**config.mk**
```make
export PLATFORM = ihp-sg13g2
export DESIGN_NAME = activation_interp
export DESIGN_NICKNAME = d
export VERILOG_FILES = /design/src/rtl/activation_interp.sv
export SDC_FILE = /design/constraint.sdc
export NUM_CORES = 1
export LEC_CHECK = 0
export ABC_AREA = 1
export BUFFER_PORTS_ARGS = -buffer_cell sg13g2_buf_2
export CAP_MARGIN = 10
export CORE_ASPECT_RATIO = 1.2
export CORE_MARGIN = 25
export CORE_UTILIZATION = 25
export DETAILED_ROUTE_END_ITERATION = 7
export HOLD_SLACK_MARGIN = 0.08
export PLACE_DENSITY = 0.36
export SYNTH_ARGS = -nofsm -noshare
export SYNTH_HDL_FRONTEND = slang
export SYNTH_SLANG_ARGS = --single-unit
```
**constraint.sdc**
```tcl
create_clock -name clk -period 3.51 [get_ports clk]
set_input_delay 0.5265 -clock clk [delete_from_list [all_inputs] [get_ports clk]]
set_output_delay 0.5265 -clock clk [all_outputs]
set_load 0.005 [all_outputs]
```
**src/rtl/activation_interp.sv**
```systemverilog
// rtl/activation_interp.sv - three-stage piecewise-linear activation interpolator
// LUT address from S0, slope capture in S1, multiply/shift/saturate into the output register in S2.
module activation_interp #(
    parameter int IN_W   = 12,
    parameter int ADDR_W = 4,
    parameter int FRAC_W = 8,
    parameter int DATA_W = 8
) (
    input  logic              clk,
    input  logic              rst,
    input  logic              in_valid,
    output logic              in_ready,
    input  logic [IN_W-1:0]   in_data,
    output logic [ADDR_W-1:0] lut_addr,
    input  logic [DATA_W-1:0] lut_base,
    input  logic [DATA_W-1:0] lut_next,
    output logic              out_valid,
    input  logic              out_ready,
    output logic [DATA_W-1:0] out_data
);

    localparam int PROD_W = DATA_W + FRAC_W + 2;
    localparam logic [ADDR_W-1:0] POS_END = ADDR_W'((1 << (ADDR_W - 1)) - 1);
    localparam logic signed [PROD_W-1:0] SAT_MAX = PROD_W'((1 << (DATA_W - 1)) - 1);
    localparam logic signed [PROD_W-1:0] SAT_MIN = PROD_W'(-(1 << (DATA_W - 1)));

    logic                     v0_q, v0_d, v1_q, v1_d, v2_q, v2_d;
    logic [ADDR_W-1:0]        addr_q, addr_d;
    logic [FRAC_W-1:0]        frac0_q, frac0_d, frac1_q, frac1_d;
    logic signed [DATA_W-1:0] base_q, base_d;
    logic signed [DATA_W:0]   diff_q, diff_d;
    logic [DATA_W-1:0]        out_q, out_d;

    logic                     advance;
    logic signed [DATA_W:0]   diff_raw;
    logic signed [PROD_W-1:0] prod, sum;
    logic [DATA_W-1:0]        sat;

    always_comb begin
        advance  = !v2_q || out_ready;
        diff_raw = {lut_next[DATA_W-1], lut_next} - {lut_base[DATA_W-1], lut_base};

        prod = $signed(PROD_W'(diff_q)) * $signed(PROD_W'({1'b0, frac1_q}));
        sum  = $signed(PROD_W'(base_q)) + (prod >>> FRAC_W);
        if (sum > SAT_MAX) begin
            sat = SAT_MAX[DATA_W-1:0];
        end else if (sum < SAT_MIN) begin
            sat = SAT_MIN[DATA_W-1:0];
        end else begin
            sat = sum[DATA_W-1:0];
        end

        v0_d    = v0_q;
        addr_d  = addr_q;
        frac0_d = frac0_q;
        v1_d    = v1_q;
        base_d  = base_q;
        diff_d  = diff_q;
        frac1_d = frac1_q;
        v2_d    = v2_q;
        out_d   = out_q;

        if (advance) begin
            v0_d    = in_valid;
            addr_d  = in_data[IN_W-1 -: ADDR_W];
            frac0_d = in_data[FRAC_W-1:0];
            v1_d    = v0_q;
            base_d  = $signed(lut_base);
            // Top positive segment would otherwise slope toward the most negative entry.
            diff_d  = (addr_q == POS_END) ? '0 : diff_raw;
            frac1_d = frac0_q;
            v2_d    = v1_q;
            out_d   = sat;
        end
    end

    always_ff @(posedge clk or negedge rst) begin
        if (!rst) begin
            v0_q    <= 1'b0;
            addr_q  <= '0;
            frac0_q <= '0;
            v1_q    <= 1'b0;
            base_q  <= '0;
            diff_q  <= '0;
            frac1_q <= '0;
            v2_q    <= 1'b0;
            out_q   <= '0;
        end else begin
            v0_q    <= v0_d;
            addr_q  <= addr_d;
            frac0_q <= frac0_d;
            v1_q    <= v1_d;
            base_q  <= base_d;
            diff_q  <= diff_d;
            frac1_q <= frac1_d;
            v2_q    <= v2_d;
            out_q   <= out_d;
        end
    end

    assign in_ready  = advance;
    assign lut_addr  = addr_q;
    assign out_valid = v2_q;
    assign out_data  = out_q;

endmodule

```
; ---- Word level (Yosys, flattened, before mapping)
; Index checks and enable logic that the tools add are counted.
[totals]
reg_bits = 48
inputBits = 32
output_inout_bits = 14
wordCells = 20
[op_classes]
add_sub_neg = 2
mul = 1
n_lt_le_gt_ge = 2
eq_ne = 1
n_mux = 3
n_reduce_logical = 2
[op_table]
columns = operator, n
row1 = $mul A9 B9 Y18, 1
row2 = $mux W8, 2
row3 = $add A8 B10 Y11, 1
row4 = $gt A11 B8 Y1 const B, 1
row5 = $lt A11 B8 Y1 const B, 1
row6 = $mux W9, 1
row7 = $sub A8 B8 Y9, 1
row8 = $eq A4 B3 Y1 const B, 1
row9 = $logic_not A1 Y1, 1
row10 = $logic_or A1 B1 Y1, 1

; ---- Logic depth before layout (Yosys ltp)
; Gate-level depths: netlist of the first run.
[logic_depth]
depth_word = 5
mapped_depth = 40
mapped_depth_nobuf = 39

; ---- Worst setup path before layout of the first run
; No wires, ideal clock.
[synth_timing]
kind = register -> register
from = register frac1_q[4]
to = register out_q[0] (netlist: out_data[0])
setup_time_ns = 0.124
t_arrival_ns = 2.638
required_ns = 3.386
setup_slack_ns = 0.749
path_stages_with_launch = 28
n_path_buf = 1
period_less_slack_ns = 2.761
cell_sequence = dfrbpq_1 buf_16 nand2_2 xnor2_1 xnor2_1 xor2_1 xnor2_1 xnor2_1 xnor2_1 xnor2_1 xor2_1 nand3_1 nand3_1 a21oi_2 inv_2 a21oi_2 o21ai_1 nand2_2 nand2_2 nand2_2 nand2_2 nand2_2 nand2_1 xnor2_1 nand3_1 nand2_2 nand2_1 a21oi_1
[synth_via]
elab_chain_cells = 5
word_cells_on_any_way = 6
classes_between = 1 x add/sub / 1 x mul / 2 x order compare / 2 x mux
[synth_rtl]
columns = item, line
row1 = from (decl), 29  ; logic [FRAC_W-1:0] frac0_q, frac0_d, frac1_q, frac1_d;
row2 = from (signal assigned), 95  ; frac1_q <= frac1_d;
row3 = $mul A9 B9 Y18 *, 43  ; prod = $signed(PROD_W'(diff_q)) * $signed(PROD_W'({1'b0, frac1_q}));
row4 = $add A8 B10 Y11 *, 44  ; sum = $signed(PROD_W'(base_q)) + (prod >>> FRAC_W);
row5 = $lt A11 B8 Y1, 47  ; end else if (sum < SAT_MIN) begin
row6 = $mux W8, 47
row7 = $mux W8 *, 45  ; if (sum > SAT_MAX) begin
row8 = to (signal assigned), 97  ; out_q <= out_d;
row9 = to (decl), 32  ; logic [DATA_W-1:0] out_q, out_d;
; Mark *: on every way between the ends. The rest lies on a longest branch, timed or not.
; A chain may end at the register's enable or synchronous reset.

; ---- Final worst setup path of the first run
[layout_timing]
from = register diff_q[3]
to = register out_q[0] (netlist: out_data[0])
[layout_via]
elab_chain_cells = 5
word_cells_on_any_way = 6
classes_between = 1 x add/sub / 1 x mul / 2 x order compare / 2 x mux
[layout_rtl]
columns = item, line
row1 = from (decl), 31  ; logic signed [DATA_W:0] diff_q, diff_d;
row2 = from (signal assigned), 94  ; diff_q <= diff_d;
row3 = $mul A9 B9 Y18 *, 43
row4 = $add A8 B10 Y11 *, 44
row5 = $lt A11 B8 Y1, 47
row6 = $mux W8, 47
row7 = $mux W8 *, 45
; Marked as above.

==> results of run 1 <==
## state kept, by name (all words and copies together) (netlist names)
signal and cells:
out_valid 1, lut_addr 4, frac0_q 8, out_data 8
v0_q 1, diff_q 9, frac1_q 8, base_q 8
v1_q 1
## logic make-up after synthesis
kind of cell	after synthesis	synth area share
xor+xnor	111	0.164
compound gates	107	0.105
flops	48	0.239
mux	12	0.0221
simple gates	423	0.357
buf+inv	137	0.113
## layout make-up
cell class                      instances  area (um^2)
Fill cell                            2786        28200
Timing Repair Buffer                  110          998
Sequential cell                        48         2380
Inverter                              111          626
Multi-Input combinational cell        653         6470
Clock buffer                            9          212
## worst max-delay path, stage by stage (launching register included)
cell and delay (ns):
sg13g2_dfrbpq_2 0.25, sg13g2_buf_8 0.11, sg13g2_nand2_2 0.08, sg13g2_xnor2_1 0.15, sg13g2_xnor2_1 0.15, sg13g2_xor2_1 0.19
sg13g2_xnor2_1 0.15, sg13g2_xnor2_1 0.14, sg13g2_xnor2_1 0.12, sg13g2_xnor2_1 0.14, sg13g2_xor2_1 0.17, sg13g2_nand2_2 0.09
sg13g2_nand3_1 0.07, sg13g2_nand2_2 0.07, sg13g2_o21ai_1 0.16, sg13g2_xor2_1 0.18, sg13g2_xnor2_1 0.15, sg13g2_nand2_2 0.08
sg13g2_nand2_2 0.04, sg13g2_nand2_2 0.05, sg13g2_nand3_1 0.06, sg13g2_nand2_2 0.06, sg13g2_nand2_1 0.05, sg13g2_nand2_2 0.07
sg13g2_nand2_2 0.05, sg13g2_nand2_2 0.13, sg13g2_a21oi_1 0.11
## cells in the mapped netlist (all sizes together)
library cell / count / area [um^2]
xor2: 36 / 523
nand3: 73 / 662
xnor2: 75 / 1090
nand2b: 22 / 205
nor2: 55 / 410
a21o: 9 / 114
nor3: 1 / 9.07
or2: 4 / 38.1
nor2b: 12 / 112
a21oi: 47 / 443
dfrbpq: 48 / 2350
a22oi: 7 / 75.9
a221oi: 1 / 14.5
nand3b: 2 / 25.4
o21ai: 43 / 390
buf: 26 / 486
nand4: 1 / 10.9
nand2: 239 / 1910
inv: 111 / 621
nor4: 2 / 21.8
mux2: 12 / 218
and2: 12 / 109
## layout by cell type, fill, tap and decap left out, types with 7 or more instances in the layout
cell type | netlist | final
sg13g2_nand2_1 | 191 | 175
sg13g2_inv_2 | 9 | 12
sg13g2_buf_1 | 6 | 51
sg13g2_xor2_1 | 36 | 36
sg13g2_o21ai_1 | 43 | 43
sg13g2_xnor2_1 | 75 | 75
sg13g2_mux2_1 | 12 | 12
sg13g2_buf_8 | 14 | 15
sg13g2_nand2b_1 | 21 | 20
sg13g2_nor2b_1 | 11 | 9
sg13g2_nand3_1 | 73 | 73
sg13g2_dfrbpq_1 | 48 | 35
sg13g2_nand2_2 | 48 | 64
sg13g2_buf_2 | 1 | 52
sg13g2_inv_1 | 102 | 99
sg13g2_nor2_1 | 52 | 51
sg13g2_a21o_1 | 9 | 9
sg13g2_a21oi_1 | 44 | 41
sg13g2_a22oi_1 | 7 | 7
sg13g2_dfrbpq_2 | 0 | 13
sg13g2_and2_1 | 12 | 12
## layer usage
metal,vias to the layer above,track usage
Metal1,2843,-
Metal2,2124,0.119
Metal3,25,0.0686
Metal4,0,0
Metal5,-,0
## path summary, 6_finish.rpt
check | start | end | cells past startpoint
worst max register to register | diff_q[3]$_DFFE_PN0P_ | out_data[0]$_DFFE_PN0P_ | 26
min in group asynchronous | rst | lut_addr[3]$_DFFE_PN0P_ | 1
worst min-delay path | v1_q$_DFFE_PN0P_ | out_valid$_DFFE_PN0P_ | 2
worst min register to register | v1_q$_DFFE_PN0P_ | out_valid$_DFFE_PN0P_ | 2
max in group asynchronous | rst | out_data[6]$_DFFE_PN0P_ | 4
worst max-delay path | diff_q[3]$_DFFE_PN0P_ | out_data[0]$_DFFE_PN0P_ | 26
## per-stage QoR
stage               area [um^2]  setup WS (ns)  setup TNS [ns]  hold WS, ns  utilization
floorplan                  9840          0.749               0        0.266            -
global placement          10000          0.154               0        0.284        0.258
detailed placement        10000          0.147               0        0.292        0.258
CTS                       10200          0.135               0        0.301        0.263
global route              10700       -0.00955         -0.0136        0.320        0.275
finish                    10700          0.338               0        0.291        0.275
## what timing repair did
action	CTS	global route
resized for setup	0	52
setup buffers	0	29
setup endpoints to repair	0	8
==> summary.md, run 1 <==
| Metric | Value |
|---|---|
| Synthesized instance count | `838` |
| Via count of the first global-routing pass | `5085` |
| Max Clock Skew | `0.00537 ns` |
| Clock buffer count from CTS | `9` |
| Type of element capturing the critical path | `flip-flop` |
| First-pass iteration count of the detailed router | `4` |
| Distinct cell type count of the synthesized netlist | `33` |
| WS Path Type | `flip-flop to flip-flop` |
| Initial drt markers | `254` |
| Achievable frequency | `0.315 GHz` |
| Worst hold-check path type | `flip-flop to flip-flop` |
| Final setup viols | `0` |
| Pins over their fanout limit | `0` |
| CTS Root Buffer Type | `sg13g2_buf_8` |
| Boundary Pins | `46` |
| Worst reg2reg setup slack | `0.34 ns` |
| TritonCTS clock tree | `built` |
| Worst Setup Start Kind | `flip-flop` |
| Die width | `231 um` |
| Buffer levels on the longest clock path | `2` |
| Starting density of the core | `0.253` |
| Synthesized flop and latch total | `48` |
| Antenna cell count | `0` |
| Port Buffer Count | `45` |
| Max-slew violation count | `0` |
| Minimum period implied by the final worst setup slack | `3.17 ns` |
| Run status | `complete, no violations` |
| Ratio of final minimum period to clock period | `0.904` |
| Clock-pin slew reported for the worst setup and hold paths after clock tree synthesis | `0.03 ns` |
| Total congestion overflow | `0` |
| Pin slew with the least headroom to its limit | `0.395 ns` |
| First-pass GRT wire length | `32800 um` |
| Avg Vias per Cell | `5.36` |
| Antenna violations before repair | `0` |
| Number of placed cells counting well taps | `893` |
| Number of synthesis warnings | `1` |
| Final WL | `21400 um` |
| Die Outline Area | `61800 um^2` |
| FP Rows | `57` |
| H-tree Lvls | `3` |
| Wire length on Metal2 | `12400 um` |
| Total global routing track utilization | `0.0456` |
| NumNets Final | `965` |
| Vias | `4992` |
| Routability Congestion | `0.485` |
| Hold Buf Count CTS | `0` |
| Post-DRT Antenna Nets | `0` |
| Arrival time of the worst setup path | `3.22 ns` |
| Sequential element share of the synthesized area | `0.239` |
| Max layer used | `Metal4` |
| Count of maximum capacitance violations | `0` |
| Clock insertion delay at the later pin of the skew report | `0.18 ns` |
| Avg Cell Area, Syn | `11.7 um^2` |
| Pin count of the biggest net entering global routing | `9` |
| Share of final-layout standard cells stronger than drive strength 1 | `0.186` |
| Well-tap cell count | `0` |
| Synth Net Count | `870` |
| Sum of Metal4 wire segment lengths after detailed routing | `181 um` |
| Estimated wirelength of the detail-placed design | `18100 um` |
| CTS sink count | `48` |
| Post-layout instance count excluding filler cells | `931` |
| Post-detailed-route wirelength per cell | `23.0 um` |
| Core region area | `38900 um^2` |
| Routed Metal3 length | `8810 um` |
| Worst EP required | `3.56 ns` |
| Area added between synthesis and finish | `8.58%` |
| Number of failing hold endpoints at the final stage | `0` |
| Slew margin rel. | `0.843` |
| Crit-path max FO | `7` |
| Detailed-route DRC error count | `0` |
| Vertical die dimension | `267 um` |
| Combined area of all synthesized cells | `9840 um^2` |
Power of run 1 is left out: the tool's default activity adds up to more than one toggle a clock period on the data nets, which glitch-free logic cannot reach.
==> run 2, diff against run 1 <==
Clock period 3.51 ns to 3.25 ns, I/O delays scaled along.
==> run 2 against run 1 <==
Against the previous run: sequential share of layout area is 1.2 points lower; worst hold slack got worse by 0.0047 ns; register-to-register slack got worse by 0.24 ns; core utilization is 1.6 points higher; critical endpoint is now out_data[4]$_DFFE_PN0P_; maximum frequency rose by 0.48%; sequential cell count unchanged; count of clock-buffer cells in the layout stayed put; critical path depth increased by 6; clock skew shrank 0.0015 ns; non-clock buffer count increased by 70.
==> summary.md, run 2 (synthesized netlist as in run 1, its figures left out) <==
| Metric | Value |
|---|---|
| Run status | `complete, no violations` |
| Post-DRT Antenna Nets | `0 (unchanged)` |
| Final cell utilization of the core | `0.290 (+0.0156)` |
| Hold Buf Count CTS | `0 (unchanged)` |
| NumNets Final | `1035 (+7.3%)` |
| Worst Setup Start Kind | `flip-flop` |
| Area occupied by multi-input gates | `6530 um^2 (+0.93%)` |
| CTS sink count | `48 (unchanged)` |
| Type of element capturing the critical path | `flip-flop` |
| Max Clock Skew | `0.00383 ns (-0.00154 ns)` |
| Estimated wirelength of the detail-placed design | `18600 um (+3.1%)` |
| Area added between synthesis and finish | `14.8%` |
| Vias | `5298 (+6.1%)` |
| Antenna violations before repair | `0 (unchanged)` |
| Boundary Pins | `46 (unchanged)` |
| Initial drt markers | `220 (-13%)` |
| First-pass GRT wire length | `34100 um (+4.0%)` |
| Sum Neg Setup Slack | `0 ns (unchanged)` |
| Smallest setup slack after layout | `0.0931 ns (-0.245 ns)` |
| CTS Root Buffer Type | `sg13g2_buf_8` |
| Slowest-stage cell, CP | `sg13g2_xor2_1` |
| FP Rows | `57 (unchanged)` |
| Max-slew violation count | `0 (unchanged)` |
| Slew margin rel. | `0.826 (-0.0166)` |
| Crit-path max FO | `7 (unchanged)` |
| Worst EP required | `3.31 ns (-0.25 ns)` |
| Die Outline Area | `61800 um^2 (unchanged)` |
| Kind of cell with the highest combined delay on the critical path | `XOR/XNOR gates` |
| Minimum period implied by the final worst setup slack | `3.16 ns (-0.0152 ns)` |
| Worst stage delay on the critical path | `0.20 ns (-0.05 ns)` |
| Detailed-route DRC error count | `0 (unchanged)` |
| RSZ-0062 raised after global routing | `true` |
| Total global routing track utilization | `0.0471 (+0.00144)` |
| Starting density of the core | `0.253 (unchanged)` |
| Avg Vias per Cell | `5.29 (-1.3%)` |
| Sequential cell area | `2380 um^2 (unchanged)` |
| CP Buf/Inv Count | `9 (+8)` |
| First-pass iteration count of the detailed router | `4 (unchanged)` |
| Worst reg2reg setup slack | `0.09 ns (-0.24 ns)` |
| Via count of the first global-routing pass | `5369 (+5.6%)` |
| Port Buffer Count | `45 (unchanged)` |
| Routability Congestion | `0.480 (-1.0%)` |
| Most common cell after layout, fill and taps aside | `sg13g2_nand2_1` |
| Share of final-layout standard cells stronger than drive strength 1 | `0.193 (+0.00699)` |
| Clock buffer count from CTS | `9 (unchanged)` |
| Core region area | `38900 um^2 (unchanged)` |
| Achievable frequency | `0.317 GHz (+0.48%)` |
| Register with the most flip-flops | `diff_q` |
| Clock-pin slew reported for the worst setup and hold paths after clock tree synthesis | `0.03 ns (about the same)` |
| Vertical die dimension | `267 um (unchanged)` |
| Antenna cell count | `0 (unchanged)` |
| WS Path Type | `flip-flop to flip-flop` |
| Final WL | `22200 um (+3.8%)` |
| Die width | `231 um (unchanged)` |
| TritonCTS clock tree | `built` |
| Cell occurring most often along the worst timing path | `sg13g2_nand2_2` |
| Final setup viols | `0 (unchanged)` |
| Pin slew with the least headroom to its limit | `0.436 ns (+0.0415 ns)` |
| H-tree Lvls | `3 (unchanged)` |
| Clock insertion delay at the later pin of the skew report | `0.17 ns (about the same)` |
| Most used cells in the layout excluding fill and tap cells | `sg13g2_nand2_1, sg13g2_buf_1, sg13g2_inv_1, sg13g2_xnor2_1, sg13g2_nand3_1` |
| Arrival time of the worst setup path | `3.21 ns (about the same)` |
| Post-detailed-route wirelength per cell | `22.2 um (-3.5%)` |
| Flip-flop count of the largest register after layout | `9 (unchanged)` |
| Worst setup timing slack at the placement stage | `-0.000741 ns (-0.148 ns)` |
| Pins over their fanout limit | `0 (unchanged)` |
| Ratio of final minimum period to clock period | `0.971 (+0.0676)` |
| Well-tap cell count | `0 (unchanged)` |
| Number of failing hold endpoints at the final stage | `0 (unchanged)` |
| Worst hold-check path type | `flip-flop to flip-flop` |
| Count of maximum capacitance violations | `0 (unchanged)` |
| Total congestion overflow | `0 (unchanged)` |
| Total of fill cells in the finished design | `2782 (-0.14%)` |
| Pin count of the biggest net entering global routing | `9 (unchanged)` |
| Buffer levels on the longest clock path | `2 (unchanged)` |
==> run 2: cell types whose count changed in the layout (fill, tap and decap cells not counted), moves of 6 or more <==
| cell | delta |
|---|---|
| sg13g2_a21oi_1 | -6 |
| sg13g2_a21oi_2 | +6 |
| sg13g2_buf_1 | +60 |
| sg13g2_buf_2 | +7 |
| sg13g2_nand2_1 | -6 |
| sg13g2_nand2_2 | +6 |
==> run 2: area by class of cell <==
type | instances | share of cell area
Clock buffer | 9 | 0.0188
Sequential cell | 48 | 0.210
Inverter | 111 | 0.0551
Timing Repair Buffer | 180 | 0.137
Multi-Input combinational cell | 653 | 0.578
==> run 2: per-layer routing <==
layer / track usage / routed length, um / vias up
Metal5: 0 / 0 / -
Metal4: 0 / 223 / 0
Metal3: 0.0706 / 9020 / 36
Metal2: 0.123 / 13000 / 2284
Metal1: - / - / 2978
==> run 2: metrics by stage <==
step | std cells | hold slack [ns] | area, um^2
floorplan | 838 | 0.266 | 9840
global placement | 951 | 0.283 | 10500
detailed placement | 951 | 0.282 | 10500
CTS | 962 | 0.292 | 10700
global route | 1001 | 0.319 | 11300
finish | 1001 | 0.287 | 11300
==> run 2: path summary, 6_finish.rpt <==
| kind | start | end | cells after the start |
|---|---|---|---|
| setup / recovery | diff_q[5]$_DFFE_PN0P_ | out_data[4]$_DFFE_PN0P_ | 32 |
| hold / removal | v1_q$_DFFE_PN0P_ | out_valid$_DFFE_PN0P_ | 2 |
| setup reg to reg | diff_q[5]$_DFFE_PN0P_ | out_data[4]$_DFFE_PN0P_ | 32 |
| hold reg to reg | v1_q$_DFFE_PN0P_ | out_valid$_DFFE_PN0P_ | 2 |
| max in group asynchronous | rst | frac1_q[1]$_DFFE_PN0P_ | 4 |
| min in group asynchronous | rst | lut_addr[1]$_DFFE_PN0P_ | 2 |
==> run 2: worst register-to-register path: cells and delay by family, from the launching register on <==
kind | cells | stage delay (ns)
buf+inv | 9 | 0.74
flops | 1 | 0.19
simple gates | 13 | 0.78
compound gates | 2 | 0.14
xor+xnor | 8 | 1.21
==> run 2: timing repair <==
item / CTS / global route
endpoints found under the setup margin: 7 / 8
pin swaps: 3 / 55
gates resized for setup: 0 / 58
setup buffers: 2 / 39
gates cloned: 0 / 0
Power of run 2 is left out for the same reason.
==> run 3, diff against run 2 <==
Settings changed: SLEW_MARGIN from default to 20.
Clock period 3.25 ns to 3.2 ns, I/O delays scaled along.
==> run 3 against run 2 <==
Against the previous run: cell count rose by 3.7%; critical path depth did not move; sequential cell count did not move; count of clock-buffer cells in the layout did not move; sequential share of layout area fell by 0.71 points; worst hold slack improved by 0.0038 ns; maximum frequency barely moved; clock skew barely moved; global-route usage rose by 0.12 points; via count rose by 1.4%; non-clock buffer count rose by 37; largest cell class unchanged; highest routed layer unchanged.
==> summary.md, run 3 (synthesized netlist as in run 1, its figures left out) <==
| Metric | Value |
|---|---|
| Post-DRT Antenna Nets | `0 (unchanged)` |
| First-pass iteration count of the detailed router | `4 (unchanged)` |
| Hold Buf Count CTS | `0 (unchanged)` |
| Pin slew with the least headroom to its limit | `0.345 ns (-0.0913 ns)` |
| Metal4 Resource Use GR | `0 (unchanged)` |
| Die Outline Area | `61800 um^2 (unchanged)` |
| Routability Congestion | `0.483 (+0.63%)` |
| Worst reg2reg setup slack | `0.04 ns (-0.05 ns)` |
| Clock-pin slew reported for the worst setup and hold paths after clock tree synthesis | `0.03 ns (about the same)` |
| Worst setup path start | `diff_q[1]$_DFFE_PN0P_` |
| Slowest-stage cell, CP | `sg13g2_dfrbpq_2` |
| TritonCTS clock tree | `built` |
| Sum Neg Setup Slack | `0 ns (unchanged)` |
| GRT Metal2 Usage | `0.128 (+0.00438)` |
| WS Path Type | `flip-flop to flip-flop` |
| Flip-flop count of the largest register after layout | `9 (unchanged)` |
| Number of failing hold endpoints at the final stage | `0 (unchanged)` |
| Boundary Pins | `46 (unchanged)` |
| Clock buffer count from CTS | `9 (unchanged)` |
| Cell occurring most often along the worst timing path | `sg13g2_nand2_2` |
| Post-detailed-route wirelength per cell | `21.4 um (-3.4%)` |
| RSZ-0062 raised after global routing | `true` |
| H-tree Lvls | `3 (unchanged)` |
| Achievable frequency | `0.317 GHz (about the same)` |
| Slew margin rel. | `0.862 (+0.0364)` |
| Via count of the first global-routing pass | `5583 (+4.0%)` |
| Arrival time of the worst setup path | `3.22 ns (about the same)` |
| Well-tap cell count | `0 (unchanged)` |
| Run status | `complete, no violations` |
| Most used cells in the layout excluding fill and tap cells | `sg13g2_nand2_1, sg13g2_buf_1, sg13g2_inv_1, sg13g2_nand2_2, sg13g2_xnor2_1` |
| Final WL | `22300 um (+0.13%)` |
| Die width | `231 um (unchanged)` |
| Initial drt markers | `219 (-0.45%)` |
| GR Layer Usage Metal3 | `0.0714 (+0.000710)` |
| Worst Setup Start Kind | `flip-flop` |
| NumNets Final | `1072 (+3.6%)` |
| Detailed-route DRC error count | `0 (unchanged)` |
| Max-slew violation count | `0 (unchanged)` |
| Port Buffer Count | `45 (unchanged)` |
| Final setup viols | `0 (unchanged)` |
| Clock insertion delay at the later pin of the skew report | `0.18 ns (about the same)` |
| Max Clock Skew | `0.00371 ns (-0.000119 ns)` |
| Reg-to-Reg Start | `diff_q[1]$_DFFE_PN0P_` |
| Crit-path max FO | `7 (unchanged)` |
| Layer with the highest usage | `Metal2` |
| Total global routing track utilization | `0.0482 (+0.00117)` |
| Type of element capturing the critical path | `flip-flop` |
| Ratio of final minimum period to clock period | `0.987 (+0.0159)` |
| Total congestion overflow | `0 (unchanged)` |
| Pins over their fanout limit | `0 (unchanged)` |
| Total of fill cells in the finished design | `2804 (+0.79%)` |
| Vias | `5371 (+1.4%)` |
| Area added between synthesis and finish | `18.7%` |
| Worst stage delay on the critical path | `0.24 ns (+0.04 ns)` |
| Antenna violations before repair | `0 (unchanged)` |
| Antenna cell count | `0 (unchanged)` |
| Vertical die dimension | `267 um (unchanged)` |
| Most common cell after layout, fill and taps aside | `sg13g2_nand2_1` |
| Pin count of the biggest net entering global routing | `9 (unchanged)` |
| Buffer levels on the longest clock path | `2 (unchanged)` |
| Worst reg2reg path depth | `32 (unchanged)` |
| Share of final-layout standard cells stronger than drive strength 1 | `0.207 (+0.0143)` |
| Worst EP required | `3.26 ns (-0.05 ns)` |
| Core region area | `38900 um^2 (unchanged)` |
| Termination of the worst setup path | `out_data[3]$_DFFE_PN0P_` |
| CTS Root Buffer Type | `sg13g2_buf_8` |
| Worst hold-check path type | `flip-flop to flip-flop` |
| Estimated wirelength of the detail-placed design | `18900 um (+1.4%)` |
| FP Rows | `57 (unchanged)` |
| Avg Vias per Cell | `5.17 (-2.2%)` |
| Starting density of the core | `0.253 (unchanged)` |
| Final cell utilization of the core | `0.300 (+0.00989)` |
| Minimum period implied by the final worst setup slack | `3.16 ns (+0.00236 ns)` |
| CTS sink count | `48 (unchanged)` |
| First-pass GRT wire length | `35200 um (+3.1%)` |
| Count of maximum capacitance violations | `0 (unchanged)` |
| Worst R2R End | `out_data[3]$_DFFE_PN0P_` |
| Register with the most flip-flops | `diff_q` |
-- run 3: repair_timing --
action / 4_1_cts / 5_1_grt
gates resized for setup: 11 / 74
setup endpoints to repair: 7 / 8
setup buffers: 12 / 27
pin swaps: 10 / 65
-- run 3: worst min-delay path by stage --
stage	from	end	cells after the start
after global placement	v1_q$_DFFE_PN0P_	out_valid$_DFFE_PN0P_	2
after CTS	v1_q$_DFFE_PN0P_	out_valid$_DFFE_PN0P_	2
after detailed placement	v1_q$_DFFE_PN0P_	v1_q$_DFFE_PN0P_	2
after global routing	v1_q$_DFFE_PN0P_	out_valid$_DFFE_PN0P_	2
final	v1_q$_DFFE_PN0P_	out_valid$_DFFE_PN0P_	2
after floorplan	v1_q$_DFFE_PN0P_	out_valid$_DFFE_PN0P_	2
-- run 3: per-stage QoR --
step                hold slack (ns)  std cells  setup slack (ns)  cell area, um^2
finish                        0.290       1038            0.0408            11700
detailed placement            0.287        993           -0.0569            10800
global route                  0.321       1038            -0.307            11700
floorplan                     0.266        838             0.439             9840
CTS                           0.292       1014          0.000717            11200
global placement              0.285        993           -0.0658            10800
-- run 3: cell type report --
cell class              count  area, um^2  share of cell area
clock buffers               9         212              0.0182
inverters                 111         628              0.0538
multi-input cells         653        6600               0.566
flip-flops and latches     48        2370               0.203
repair buffers            217        1860               0.159
-- run 3: critical path: cells and delay by family (launching register included) --
family	cells	cell delay (ns)
AO/OA/AOI/OAI	4	0.36
buffers and inverters	5	0.35
flip-flops	1	0.24
XOR/XNOR	6	0.79
AND/OR/NAND/NOR	17	1.28
-- run 3: layer usage --
| metal | wire, um | up-vias |
|---|---|---|
| Metal1 | - | 3061 |
| Metal3 | 8930 | 18 |
| Metal4 | 100 | 0 |
| Metal2 | 13200 | 2292 |
| Metal5 | 0 | - |
Power of run 3 is left out for the same reason.
